<file path="config.mk">
export PLATFORM = asap7
export DESIGN_NAME = ez8_instr_loader
export DESIGN_NICKNAME = d
export VERILOG_FILES = /design/src/rtl/ez8_instr_loader.sv
export SDC_FILE = /design/constraint.sdc
export NUM_CORES = 1
export LEC_CHECK = 0
export BUFFER_PORTS_ARGS = -buffer_cell BUFx2_ASAP7_75t_R
export CAP_MARGIN = 10
export CORE_UTILIZATION = 60
export CORNER = BC
export DETAILED_ROUTE_END_ITERATION = 10
export PLACE_DENSITY_LB_ADDON = 0.15
export SLEW_MARGIN = 15
export SYNTH_ARGS = -nofsm -noshare
export SYNTH_HDL_FRONTEND = slang
export SYNTH_SLANG_ARGS = --single-unit
</file>
<file path="constraint.sdc">
# times in ps, capacitances in fF
create_clock -name clk -period 470 [get_ports clk]
set_input_delay 23.5 -clock clk [delete_from_list [all_inputs] [get_ports clk]]
set_output_delay 23.5 -clock clk [all_outputs]
set_load 10 [all_outputs]
</file>
<file path="src/rtl/ez8_instr_loader.sv">
// Loads a framed instruction image into ez8_cpu instruction memory, holding the CPU while loading.
// Latency: write strobe one cycle after each INSTR_LO byte; reset request one cycle after the final byte.
// Backpressure: none; every rx_valid byte is consumed immediately.
//
// Ports:
//   clk, reset                 system clock, asynchronous active-high reset
//   rx_data, rx_valid          byte stream from the upstream byte source
//   instr_writeaddr/_writedata/_write_en   instruction memory write port
//   pause                      holds the CPU while a frame is loading or after a failed frame
//   cpu_reset_req              single-cycle pulse after a successful load
//   busy                       frame in progress
//   load_error                 last frame failed; cleared by the next SYNC_BYTE
//
// Build option: define EZ8_LOADER_CHECKSUM_EN to require and check a trailing checksum byte.
module ez8_instr_loader #(
   parameter int         ADDR_WIDTH     = 12,
   parameter logic [7:0] SYNC_BYTE      = 8'hA5,
   parameter int         TIMEOUT_CYCLES = 1000000
) (
   input  logic                  clk,
   input  logic                  reset,
   input  logic [7:0]            rx_data,
   input  logic                  rx_valid,
   output logic [ADDR_WIDTH-1:0] instr_writeaddr,
   output logic [15:0]           instr_writedata,
   output logic                  instr_write_en,
   output logic                  pause,
   output logic                  cpu_reset_req,
   output logic                  busy,
   output logic                  load_error
);

   localparam int                TW        = $clog2(TIMEOUT_CYCLES + 1);
   localparam logic [TW-1:0]     TMO_LAST  = TW'(TIMEOUT_CYCLES - 1);
   // Largest image that fits the address space, in words.
   localparam logic [16:0]       MAX_WORDS = 17'(1) << ADDR_WIDTH;

   typedef enum logic [2:0] {
      S_IDLE,
      S_LEN_HI,
      S_LEN_LO,
      S_DATA_HI,
      S_DATA_LO,
`ifdef EZ8_LOADER_CHECKSUM_EN
      S_CSUM,
`endif
      S_ERROR
   } state_t;

   state_t                state_q,    state_d;
   logic [7:0]            len_hi_q,   len_hi_d;
   logic [ADDR_WIDTH-1:0] last_idx_q, last_idx_d;
   logic [ADDR_WIDTH-1:0] idx_q,      idx_d;
   logic [7:0]            hi_q,       hi_d;
   logic [7:0]            sum_q,      sum_d;
   logic [TW-1:0]         tmo_q,      tmo_d;
   logic                  wr_en_q,    wr_en_d;
   logic [ADDR_WIDTH-1:0] wr_addr_q,  wr_addr_d;
   logic [15:0]           wr_data_q,  wr_data_d;
   logic                  rst_req_q,  rst_req_d;

   logic                  active;
   logic [15:0]           n_len;

   // Inside a frame means any state between SYNC and the end of the frame.
   assign active = (state_q != S_IDLE) && (state_q != S_ERROR);
   assign n_len  = {len_hi_q, rx_data};

   always_comb begin
      state_d    = state_q;
      len_hi_d   = len_hi_q;
      last_idx_d = last_idx_q;
      idx_d      = idx_q;
      hi_d       = hi_q;
      sum_d      = sum_q;
      tmo_d      = '0;
      wr_en_d    = 1'b0;
      wr_addr_d  = wr_addr_q;
      wr_data_d  = wr_data_q;
      rst_req_d  = 1'b0;

      // Inter-byte watchdog; a received byte always wins over an expiring count.
      if (active) begin
         if (rx_valid) begin
            tmo_d = '0;
         end else if (tmo_q == TMO_LAST) begin
            state_d = S_ERROR;
         end else begin
            tmo_d = tmo_q + TW'(1);
         end
      end

      case (state_q)
         S_IDLE, S_ERROR: begin
            if (rx_valid && (rx_data == SYNC_BYTE)) begin
               state_d = S_LEN_HI;
               sum_d   = '0;
               idx_d   = '0;
            end
         end
         S_LEN_HI: begin
            if (rx_valid) begin
               len_hi_d = rx_data;
               sum_d    = sum_q + rx_data;
               state_d  = S_LEN_LO;
            end
         end
         S_LEN_LO: begin
            if (rx_valid) begin
               sum_d = sum_q + rx_data;
               if ({1'b0, n_len} > MAX_WORDS) begin
                  state_d = S_ERROR;
               end else if (n_len == 16'd0) begin
`ifdef EZ8_LOADER_CHECKSUM_EN
                  state_d = S_CSUM;
`else
                  state_d   = S_IDLE;
                  rst_req_d = 1'b1;
`endif
               end else begin
                  state_d    = S_DATA_HI;
                  idx_d      = '0;
                  last_idx_d = ADDR_WIDTH'(n_len - 16'd1);
               end
            end
         end
         S_DATA_HI: begin
            if (rx_valid) begin
               hi_d    = rx_data;
               sum_d   = sum_q + rx_data;
               state_d = S_DATA_LO;
            end
         end
         S_DATA_LO: begin
            if (rx_valid) begin
               sum_d     = sum_q + rx_data;
               wr_en_d   = 1'b1;
               wr_addr_d = idx_q;
               wr_data_d = {hi_q, rx_data};
               idx_d     = idx_q + ADDR_WIDTH'(1);
               if (idx_q == last_idx_q) begin
`ifdef EZ8_LOADER_CHECKSUM_EN
                  state_d = S_CSUM;
`else
                  state_d   = S_IDLE;
                  rst_req_d = 1'b1;
`endif
               end else begin
                  state_d = S_DATA_HI;
               end
            end
         end
`ifdef EZ8_LOADER_CHECKSUM_EN
         S_CSUM: begin
            if (rx_valid) begin
               if (rx_data == sum_q) begin
                  state_d   = S_IDLE;
                  rst_req_d = 1'b1;
               end else begin
                  state_d = S_ERROR;
               end
            end
         end
`endif
         default: state_d = S_IDLE;
      endcase
   end

   always_ff @(posedge clk or posedge reset) begin
      if (reset) begin
         state_q    <= S_IDLE;
         len_hi_q   <= '0;
         last_idx_q <= '0;
         idx_q      <= '0;
         hi_q       <= '0;
         sum_q      <= '0;
         tmo_q      <= '0;
         wr_en_q    <= 1'b0;
         wr_addr_q  <= '0;
         wr_data_q  <= '0;
         rst_req_q  <= 1'b0;
      end else begin
         state_q    <= state_d;
         len_hi_q   <= len_hi_d;
         last_idx_q <= last_idx_d;
         idx_q      <= idx_d;
         hi_q       <= hi_d;
         sum_q      <= sum_d;
         tmo_q      <= tmo_d;
         wr_en_q    <= wr_en_d;
         wr_addr_q  <= wr_addr_d;
         wr_data_q  <= wr_data_d;
         rst_req_q  <= rst_req_d;
      end
   end

   assign instr_writeaddr = wr_addr_q;
   assign instr_writedata = wr_data_q;
   assign instr_write_en  = wr_en_q;
   assign cpu_reset_req   = rst_req_q;
   // pause falls in the same cycle the reset request pulses, since both follow the IDLE transition.
   assign pause           = (state_q != S_IDLE);
   assign busy            = active;
   assign load_error      = (state_q == S_ERROR);

endmodule
</file>
==> results.tsv, run 1 <==
metric	value	unit
status	completed	
I/O pin cnt	44	
skew final	3.28	ps
Routed Antenna Nets	0	
Post-route DRC	0	
setup bufs post-CTS	0	
# clock sinks	93	
post-synthesis adder-cell area fraction	0	
clk buf depth	2	
CTS tree	built	
Worst Path Max Fanout	35	
Worst Setup Start Kind	register	
CTS buffer count	9	
final hold vios	0	
Top FF cell, synth	DFFASRHQNx1	
complex-gate fraction of the synthesized area	0.156	
Cells after Synth	487	
drt initial violations	105	
Crit. End Element	register	
top-area cell type share of the netlist area	0.490	
Simple-Gate Fraction of Synth Area	0.225	
Final Core Density	0.697	
Inserted Diodes	0	
pwr/cell area	15900	nW/um2
Hold WS	6.76	ps
post-synthesis sequential area ratio	0.490	
maximum resistive drop on vdd	10.7	mV
Max Slew Vio Count	0	
asr flop ratio synth	1.00	
Vias	4649	
crit-path cells	INVx1 -> AND3x1 -> NAND2x1 -> INVx1 -> BUFx3 -> OR2x2 -> OA21x2	
GRT Total Usage	0.0916	
CP most frequent cell	INVx1	
first-pass GRT wire length	2.02	mm
Overflow after GRT	0	
fraction of layout cells with a size suffix above 1	0.330	
FP Rows	40	
post-route setup TNS	0	ps
die area	168	um2
via density per instance	6.63	
Lkg Pwr	0.0411	uW
RSZ-0062 raised after global routing	false	
clk slew on worst S/H paths	20	ps
Critical Path RT	506	ps
Post-Syn Area per Cell	0.148	um2
H-tree depth	3	
Worst-Margin Slew	250	ps
Tcrit/Tclk final	0.708	
relative slew slack	0.218	
Synth cell types	33	
Slowest-stage cell, CP	DFFASRHQNx1	
Yosys top cell by area	DFFASRHQNx1	
Die X-Extent	13.0	um
Die Y	13.0	um
Yosys reg bits	93	
global placement routability congestion	0.556	
largest net degree at the start of global routing	69	
Seq. cell area	35.3	um2
Setup Crit Path Kind	reg -> reg	
setup violators final	0	
synthesis warning total	1	
XOR/XNOR Fraction of Synth Area	0.0624	
clock latency on the worst-skew pair	48	ps
routed len/inst	1.70	um
root buf cell	BUFx4	
nets@finish	628	
filler instances	597	
highest clock rate	3010	MHz
Syn Std Cell Area	72.0	um2
Area Overhead vs Synth	14.0	%
post-route minimum period	333	ps
DP HPWL	867	um
first drt pass iteration count	3	
Total Routed Length	1.20	mm
Max Cap Violations	0	
IO Port Bufs	43	
initial core utilization	0.611	
worst path arrival time	368	ps
largest family of logic cells by synthesized area	simple AND/OR/NAND/NOR gates	
area of the multi-input gates	31.9	um2
Core Region	118	um2
vias in the first global route	4341	
Critical Path Max Stage Delay	59	ps
synth top area cells	DFFASRHQNx1 (49%), OA21x2 (8.6%), NAND2x1 (7.7%)	
Worst Hold Class	in -> reg	
[power breakdown]
group          total [uW]  switching [uW]  internal, uW
Sequential            476            84.3           392
Clock                 191            96.9          93.8
Combinational         640             382           258
[logic make-up (layout without fill, tap and decap cells)]
kind of cell	after synthesis	after routing
AOI/OAI and AO/OA	102	102
DFF	93	93
other	1	93
and+or+nand+nor	176	176
xor gates and xnor gates	28	28
buffers and inverters	87	129
[critical path, delay by kind of cell (launching register included)]
kind,cells,cell delay [ps]
DFF,1,59
and+or+nand+nor,3,139
AOI/OAI and AO/OA,1,16
buffers and inverters,3,90
[cell type report]
type	count	area share
Sequential cell	93	0.430
Tie cell	93	0.0496
Inverter	60	0.0322
Timing Repair Buffer	54	0.0485
Clock buffer	13	0.0206
Multi-Input combinational cell	306	0.389
Tap cell	80	0.0284
Clock inverter	2	0.00195
[through the flow]
step	power [uW]	setup WS (ps)	area [um2]	instances
floorplan	1040	229	76.0	579
global placement	1120	150	79.6	678
detailed placement	1120	143	79.6	678
CTS	1310	139	82.1	701
global route	1350	123	82.1	701
finish	1310	137	82.1	701
[flip-flops by register name (all words and copies together), names as in the netlist, 3 cells and up]
name and cells:
last_idx_q 12, len_hi_q 8, instr_writeaddr 12, idx_q 12, tmo_q 20, instr_writedata 16
state_q 3, hi_q 8
[Yosys cell counts, types with 2 or more instances]
| library cell | number |
|---|---|
| XOR2x2 | 16 |
| AND5x1 | 4 |
| BUFx3 | 2 |
| AND2x2 | 19 |
| AND4x1 | 9 |
| BUFx2 | 23 |
| INVx1 | 60 |
| OA211x2 | 4 |
| OR5x1 | 2 |
| XNOR2x2 | 12 |
| NAND2x1 | 63 |
| OR3x1 | 17 |
| OR4x1 | 12 |
| OA21x2 | 61 |
| DFFASRHQNx1 | 93 |
| OAI21x1 | 12 |
| AO221x2 | 2 |
| OA31x2 | 4 |
| NOR2x1 | 7 |
| AO21x1 | 10 |
| AOI21x1 | 6 |
| AND3x1 | 26 |
| OR2x2 | 13 |
[what timing repair did]
action	CTS	global route
setup endpoints to repair	0	0
endpoints found under the hold margin	24	0
hold buffers	8	0
gates resized for setup	0	0
[layout by cell type, fill, tap and decap left out, drive strengths merged]
cell type / count
DFFASRHQN: 93
TIEHI: 93
BUF: 67
NAND2: 64
INV: 62
OA21: 61
AND3: 26
AND2: 19
OR3: 18
XOR2: 16
OR2: 13
OAI21: 12
XNOR2: 12
OR4: 12
AO21: 10
AND4: 9
NOR2: 7
AOI21: 6
AND5: 4
OA31: 4
OA211: 4
OR5: 3
AO221: 3
NOR3: 1
AO32: 1
AO22: 1
[path summary, 6_finish.rpt]
path,startpoint,to,slack (ps),cells after the start
worst max-delay path,state_q[2]$_DFF_PP0_,instr_writedata[0]$_DFFE_PP0P_,137,7
worst min-delay path,rx_data[7],instr_writedata[7]$_DFFE_PP0P_,7,3
worst max register to register,state_q[2]$_DFF_PP0_,instr_writedata[0]$_DFFE_PP0P_,137,7
worst min register to register,instr_writeaddr[0]$_DFFE_PP0P_,instr_writeaddr[0]$_DFFE_PP0P_,41,1
max in group asynchronous,reset,tmo_q[18]$_DFF_PP0_,352,3
min in group asynchronous,reset,instr_writedata[6]$_DFFE_PP0P_,10,2
[routing by layer]
metal / vias to the layer above / wire (um) / share of wire / global-route usage
M1: 1768 / - / - / -
M2: 2582 / 458 / 0.38 / 0.226
M3: 258 / 596 / 0.50 / 0.181
M4: 41 / 116 / 0.097 / 0.0232
M5: 0 / 24 / 0.020 / 0.0225
M6: 0 / 0 / 0 / 0
M7: - / 0 / 0 / 0
No activity file was read; power rests on OpenSTA's default activity.
==> run 2, diff against run 1 <==
--- a/config.mk
+++ b/config.mk
@@ -5,9 +5,10 @@
 export SDC_FILE = /design/constraint.sdc
 export NUM_CORES = 1
 export LEC_CHECK = 0
+export ABC_AREA = 1
 export BUFFER_PORTS_ARGS = -buffer_cell BUFx2_ASAP7_75t_R
 export CAP_MARGIN = 10
-export CORE_UTILIZATION = 60
+export CORE_UTILIZATION = 55
 export CORNER = BC
 export DETAILED_ROUTE_END_ITERATION = 10
 export PLACE_DENSITY_LB_ADDON = 0.15
==> constraint.sdc (replaced) <==
# times in ps, capacitances in fF
create_clock -name clk -period 290 [get_ports clk]
set_input_delay 14.5 -clock clk [delete_from_list [all_inputs] [get_ports clk]]
set_output_delay 14.5 -clock clk [all_outputs]
set_load 10 [all_outputs]
==> results.tsv, run 2 <==
metric	value	unit	change
status	completed		unchanged
die area	190	um2	was 168 um2
Tcrit/Tclk final	0.840		was 0.708
worst path arrival time	279	ps	was 368 ps
post-route minimum period	244	ps	was 333 ps
drt initial violations	147		was 105
synth top area cells	DFFASRHQNx1 (46%), NOR2x1 (10%), AO21x1 (7.0%)		was DFFASRHQNx1 (49%), OA21x2 (8.6%), NAND2x1 (7.7%)
Syn Std Cell Area	76.6	um2	was 72.0 um2
initial core utilization	0.560		was 0.611
cell area after placement	85.4	um2	was 79.6 um2
clk slew on worst S/H paths	22	ps	was 20 ps
highest clock rate	4100	MHz	was 3010 MHz
synthesis warning total	1		unchanged
global placement routability congestion	0.576		was 0.556
max reg flops	20		unchanged
Post-Syn Area per Cell	0.138	um2	was 0.148 um2
Power, Total	2110	uW	was 1310 uW
relative slew slack	0.545		was 0.218
Area Overhead vs Synth	15.6	%	was 14.0%
CTS tree	built		unchanged
GRT Total Usage	0.0892		was 0.0916
post-synthesis sequential area ratio	0.460		was 0.490
Switching Share	0.478		was 0.431
largest net degree at the start of global routing	58		was 69
Vias	5011		was 4649
setup bufs post-CTS	0		unchanged
Routed Antenna Nets	0		unchanged
via density per instance	6.30		was 6.63
Overflow after GRT	0		unchanged
Final Core Density	0.647		was 0.697
RSZ-0062 raised after global routing	false		unchanged
asr flop ratio synth	1.00		unchanged
Largest Register	tmo_q		unchanged
count leader, synth	DFFASRHQNx1		unchanged
filler instances	721		was 597
flop2flop setup slack	46	ps	was 137 ps
Worst Setup Start Kind	register		unchanged
Yosys top cell by area	DFFASRHQNx1		unchanged
setup violators final	0		unchanged
H-tree depth	3		unchanged
Die Y	13.8	um	was 13.0 um
CTS buffer count	9		unchanged
Seq. cell area	35.3	um2	unchanged
routed len/inst	1.68	um	was 1.70 um
Crit. End Element	register		unchanged
Lkg Pwr	0.0414	uW	was 0.0411 uW
Clk pwr share	0.126		was 0.146
Seq pwr share	0.354		was 0.364
I/O pin cnt	44		unchanged
maximum resistive drop on vdd	8.02	mV	was 10.7 mV
Post-route DRC	0		unchanged
Total Routed Length	1.33	mm	was 1.20 mm
Critical Path RT	325	ps	was 506 ps
FP Rows	43		was 40
Final Cell Area	88.5	um2	was 82.1 um2
nets@finish	715		was 628
pwr/cell area	23900	nW/um2	was 15900 nW/um2
DP HPWL	1.00	mm	was 867 um
# clock sinks	93		unchanged
Max Cap Violations	0		unchanged
Die X-Extent	13.8	um	was 13.0 um
IO Port Bufs	43		unchanged
Post-synth top cells	DFFASRHQNx1 (93), NOR2x1 (89), INVx1 (85), AO21x1 (61), NAND2x1 (46)		was DFFASRHQNx1 (93), NAND2x1 (63), OA21x2 (61), INVx1 (60), AND3x1 (26)
Worst-Margin Slew	146	ps	was 250 ps
Resized cells post-CTS	0		unchanged
P_sw	1010	uW	was 563 uW
Max Slew Vio Count	0		unchanged
Core Region	137	um2	was 118 um2
clock latency on the worst-skew pair	49	ps	was 48 ps
post-route setup TNS	0	ps	unchanged
placed insts	760		was 678
Yosys reg bits	93		unchanged
area of the multi-input gates	36.0	um2	was 31.9 um2
most frequent cells in the layout	DFFASRHQNx1 (93), TIEHIx1 (93), NOR2x1 (89), INVx1 (84), BUFx2 (62)		was DFFASRHQNx1 (93), TIEHIx1 (93), NAND2x1 (63), OA21x2 (61), INVx1 (59)
Cells after Synth	553		was 487
root buf cell	BUFx4		unchanged
top-area cell type share of the netlist area	0.460		was 0.490
Inserted Diodes	0		unchanged
Worst Hold Class	in -> async		was in -> reg
final hold vios	0		unchanged
Top FF cell, synth	DFFASRHQNx1		unchanged
Synth cell types	28		was 33
Setup Crit Path Kind	reg -> reg		unchanged
skew final	3.55	ps	was 3.28 ps
combinational share of power	0.520		was 0.490
first drt pass iteration count	3		unchanged
fraction of layout cells with a size suffix above 1	0.214		was 0.330
Worst Path Max Fanout	9		was 35
first-pass GRT wire length	2.21	mm	was 2.02 mm
vias in the first global route	4628		was 4341
clk buf depth	2		unchanged
Non-Filler Instances	795		was 701
Internal	1100	uW	was 744 uW
[run 2: final cells by class]
cell class	instances	area share
inverters	87	0.0438
tie cells	93	0.0460
repair buffers	67	0.0573
flip-flops and latches	93	0.398
multi-input cells	353	0.407
well taps	86	0.0283
clock buffers	9	0.0104
clock inverters	7	0.00906
[run 2: logic make-up (layout without fill, tap and decap cells)]
family	after synthesis	in the layout	share of synthesized area
XOR/XNOR	25	25	0.0524
AND/OR/NAND/NOR	212	212	0.266
other	1	93	0.000571
flip-flops	93	93	0.460
buffers and inverters	106	170	0.0697
AO/OA/AOI/OAI	116	116	0.151
[run 2: timing repair]
action / CTS / global route
hold buffers: 19 / 0
endpoints found under the setup margin: 0 / 0
endpoints found under the hold margin: 58 / 0
[run 2: layer usage]
layer | track usage | up-vias | share of wire | routed length (um)
M2 | 0.207 | 2800 | 0.39 | 522
M3 | 0.182 | 235 | 0.51 | 677
M5 | 0.0257 | 0 | 0.020 | 27
M4 | 0.0234 | 25 | 0.080 | 107
M7 | 0 | - | 0 | 0
M1 | - | 1951 | - | -
M6 | 0 | 0 | 0 | 0
[run 2: path summary, 6_finish.rpt]
path / start / end / cells past startpoint
hold reg to reg: instr_writeaddr[0]$_DFFE_PP0P_ / instr_writeaddr[0]$_DFFE_PP0P_ / 1
max in group asynchronous: reset / tmo_q[15]$_DFF_PP0_ / 5
setup / recovery: state_q[2]$_DFF_PP0_ / idx_q[6]$_DFFE_PP0P_ / 8
setup reg to reg: state_q[2]$_DFF_PP0_ / idx_q[6]$_DFFE_PP0P_ / 8
min in group clk: rx_data[3] / hi_q[3]$_DFFE_PP0P_ / 4
hold / removal: reset / instr_writedata[9]$_DFFE_PP0P_ / 4
[run 2: critical path: stages, from the launching register on]
cell	delay, ps
DFFASRHQNx1	62
INVx2	16
AND3x1	30
NOR2x2	17
AOI21x1	19
NOR2x2	24
NAND2x2	32
INVx4	14
AOI21x1	10
[run 2: power by group through the flow]
stage | Combinational (uW) | Sequential (uW) | Clock (uW)
after global placement | 1080 | 759 | 0
after global routing | 1140 | 757 | 281
after detailed placement | 1090 | 761 | 0
after floorplan | 973 | 729 | 0
final | 1100 | 747 | 266
after CTS | 1100 | 748 | 269
[run 2: metrics by stage]
| step | setup WS [ps] | hold slack [ps] |
|---|---|---|
| 2_1_floorplan | 40.8 | 17.4 |
| 3_3_place_gp | 59.9 | 35.7 |
| 3_5_place_dp | 53.2 | 36.0 |
| 4_1_cts | 48.2 | 3.82 |
| 5_1_grt | 36.3 | 2.89 |
| 6_report | 46.3 | 4.73 |
==> run 3, diff against run 2 <==
--- a/config.mk
+++ b/config.mk
@@ -5,10 +5,10 @@
 export SDC_FILE = /design/constraint.sdc
 export NUM_CORES = 1
 export LEC_CHECK = 0
-export ABC_AREA = 1
+export ABC_AREA = 0
 export BUFFER_PORTS_ARGS = -buffer_cell BUFx2_ASAP7_75t_R
 export CAP_MARGIN = 10
-export CORE_UTILIZATION = 55
+export CORE_UTILIZATION = 54
 export CORNER = BC
 export DETAILED_ROUTE_END_ITERATION = 10
 export PLACE_DENSITY_LB_ADDON = 0.15
==> constraint.sdc (replaced) <==
# times in ps, capacitances in fF
create_clock -name clk -period 210 [get_ports clk]
set_input_delay 10.5 -clock clk [delete_from_list [all_inputs] [get_ports clk]]
set_output_delay 10.5 -clock clk [all_outputs]
set_load 10 [all_outputs]
==> results.tsv, run 3 (synthesis results as in run 1) <==
metric	value	unit	change
filler instances	667		was 721
pwr/cell area	34700	nW/um2	was 23900 nW/um2
Final Cell Area	89.0	um2	was 88.5 um2
relative slew slack	0.689		was 0.545
pre-CTS WS	-3.18	ps	was 53.2 ps
highest clock rate	4720	MHz	was 4100 MHz
largest net degree at the start of global routing	32		was 58
WL M4	142	um	was 107 um
most frequent cells in the layout	DFFASRHQNx1 (93), TIEHIx1 (93), OA21x2 (61), NAND2x1 (61), BUFx3 (58)		was DFFASRHQNx1 (93), TIEHIx1 (93), NOR2x1 (89), INVx1 (84), BUFx2 (62)
setup ws final	-1.75	ps	was 46.3 ps
DP HPWL	991	um	was 1.00 mm
Tcrit/Tclk final	1.01		was 0.840
Vias	5069		was 5011
H-tree depth	3		unchanged
global placement routability congestion	0.555		was 0.576
Area Overhead vs Synth	23.7	%	was 15.6%
area of the multi-input gates	32.4	um2	was 36.0 um2
failing checks	setup timing		
GRT Total Usage	0.0926		was 0.0892
wl on M2	489	um	was 522 um
clk buf depth	2		unchanged
nets@finish	696		was 715
final hold vios	0		unchanged
Post-route DRC	0		unchanged
Setup Crit Path Kind	reg -> reg		unchanged
vias in the first global route	4662		was 4628
Die Y	13.5	um	was 13.8 um
die area	183	um2	was 190 um2
Critical Path RT	246	ps	was 325 ps
Routed Antenna Nets	0		unchanged
Core Region	130	um2	was 137 um2
Max Slew Vio Count	0		unchanged
placed insts	739		was 760
via density per instance	6.55		was 6.30
Largest Register	tmo_q		unchanged
max reg flops	20		unchanged
Overflow after GRT	0		unchanged
Non-Filler Instances	774		was 795
Worst Hold Class	in -> async		unchanged
routed len/inst	1.73	um	was 1.68 um
M3 wire len	663	um	was 677 um
worst path arrival time	248	ps	was 279 ps
skew final	3.91	ps	was 3.55 ps
Power, Total	3090	uW	was 2110 uW
maximum resistive drop on vdd	15.3	mV	was 8.02 mV
flop2flop setup slack	-2	ps	was 46 ps
cell area after placement	85.2	um2	was 85.4 um2
Worst Setup Start Kind	register		unchanged
clock latency on the worst-skew pair	50	ps	was 49 ps
Total Routed Length	1.34	mm	was 1.33 mm
setup violators final	1		was 0
RSZ-0062 raised after global routing	true		was false
Hold WS	1.48	ps	was 4.73 ps
root buf cell	BUFx4		unchanged
Inserted Diodes	0		unchanged
IO Port Bufs	43		unchanged
post-route minimum period	212	ps	was 244 ps
Lkg Pwr	0.0497	uW	was 0.0414 uW
CTS buffer count	9		unchanged
FP Rows	42		was 43
fraction of layout cells with a size suffix above 1	0.407		was 0.214
clk slew on worst S/H paths	22	ps	about the same
Worst-Margin Slew	99.7	ps	was 146 ps
first-pass GRT wire length	2.16	mm	was 2.21 mm
drt initial violations	146		was 147
# clock sinks	93		unchanged
CTS tree	built		unchanged
first drt pass iteration count	3		unchanged
Max Cap Violations	0		unchanged
Seq. cell area	35.3	um2	unchanged
Crit. End Element	register		unchanged
Die X-Extent	13.5	um	was 13.8 um
Worst Path Max Fanout	4		was 9
initial core utilization	0.552		was 0.560
I/O pin cnt	44		unchanged
status	finished with violations		was completed
==> run 3: changes by cell type in the layout (fill, tap and decap cells not counted), moves of 16 or more <==
cell,change
INVx1,-27
BUFx3,+55
NAND2x1,+16
NOR2x1,-82
OA21x2,+44
AO21x1,-51
==> run 3: repair_timing <==
item | in CTS | in global routing
pin swaps | 5 | 10
hold endpoints to repair | 53 | 0
setup buffers | 4 | 3
gates resized for setup | 2 | 6
endpoints found under the setup margin | 16 | 14
hold buffers | 12 | 0
==> run 3: area by class of cell <==
class	count	share of cell area
multi-input cells	306	0.364
clock inverters	4	0.00393
clock buffers	12	0.0164
flip-flops and latches	93	0.396
well taps	84	0.0275
repair buffers	122	0.117
tie cells	93	0.0457
inverters	60	0.0300
==> run 3: through the flow <==
stage / TNS (ps) / utilization
5_1_grt: -12.1 / 0.682
2_1_floorplan: -143 / -
3_3_place_gp: -1.09 / 0.654
6_report: -1.75 / 0.682
4_1_cts: -1.07 / 0.678
3_5_place_dp: -19.7 / 0.654
==> run 3: metal layers <==
layer	GRT usage	part of all wire	up-vias
M3	0.188	0.49	304
M6	0	0	0
M4	0.0210	0.11	50
M2	0.215	0.36	2810
M5	0.0312	0.034	0
M7	0	0	-
M1	-	-	1905
==> run 3: where the power goes <==
part           switching, uW  total [uW]  internal (uW)
clock                    233         418            185
sequential               119         994            875
combinational            973        1670            701
==> run 3: final timing paths <==
path / endpoint / cells past startpoint / from
max in group asynchronous: instr_writeaddr[11]$_DFFE_PP0P_ / 5 / reset
worst min-delay path: instr_writedata[6]$_DFFE_PP0P_ / 4 / reset
worst max register to register: tmo_q[18]$_DFF_PP0_ / 6 / tmo_q[3]$_DFF_PP0_
worst max-delay path: tmo_q[18]$_DFF_PP0_ / 6 / tmo_q[3]$_DFF_PP0_
min in group clk: instr_writedata[7]$_DFFE_PP0P_ / 4 / rx_data[7]
worst min register to register: instr_writeaddr[0]$_DFFE_PP0P_ / 1 / instr_writeaddr[0]$_DFFE_PP0P_
==> run 3: worst max-delay path: stages, from the launching register on <==
cell,delay (ps)
DFFASRHQNx1,45
OR5x1,38
OR4x1,33
OR3x2,30
OR3x1,24
NAND2x1,8
OA211x2,20
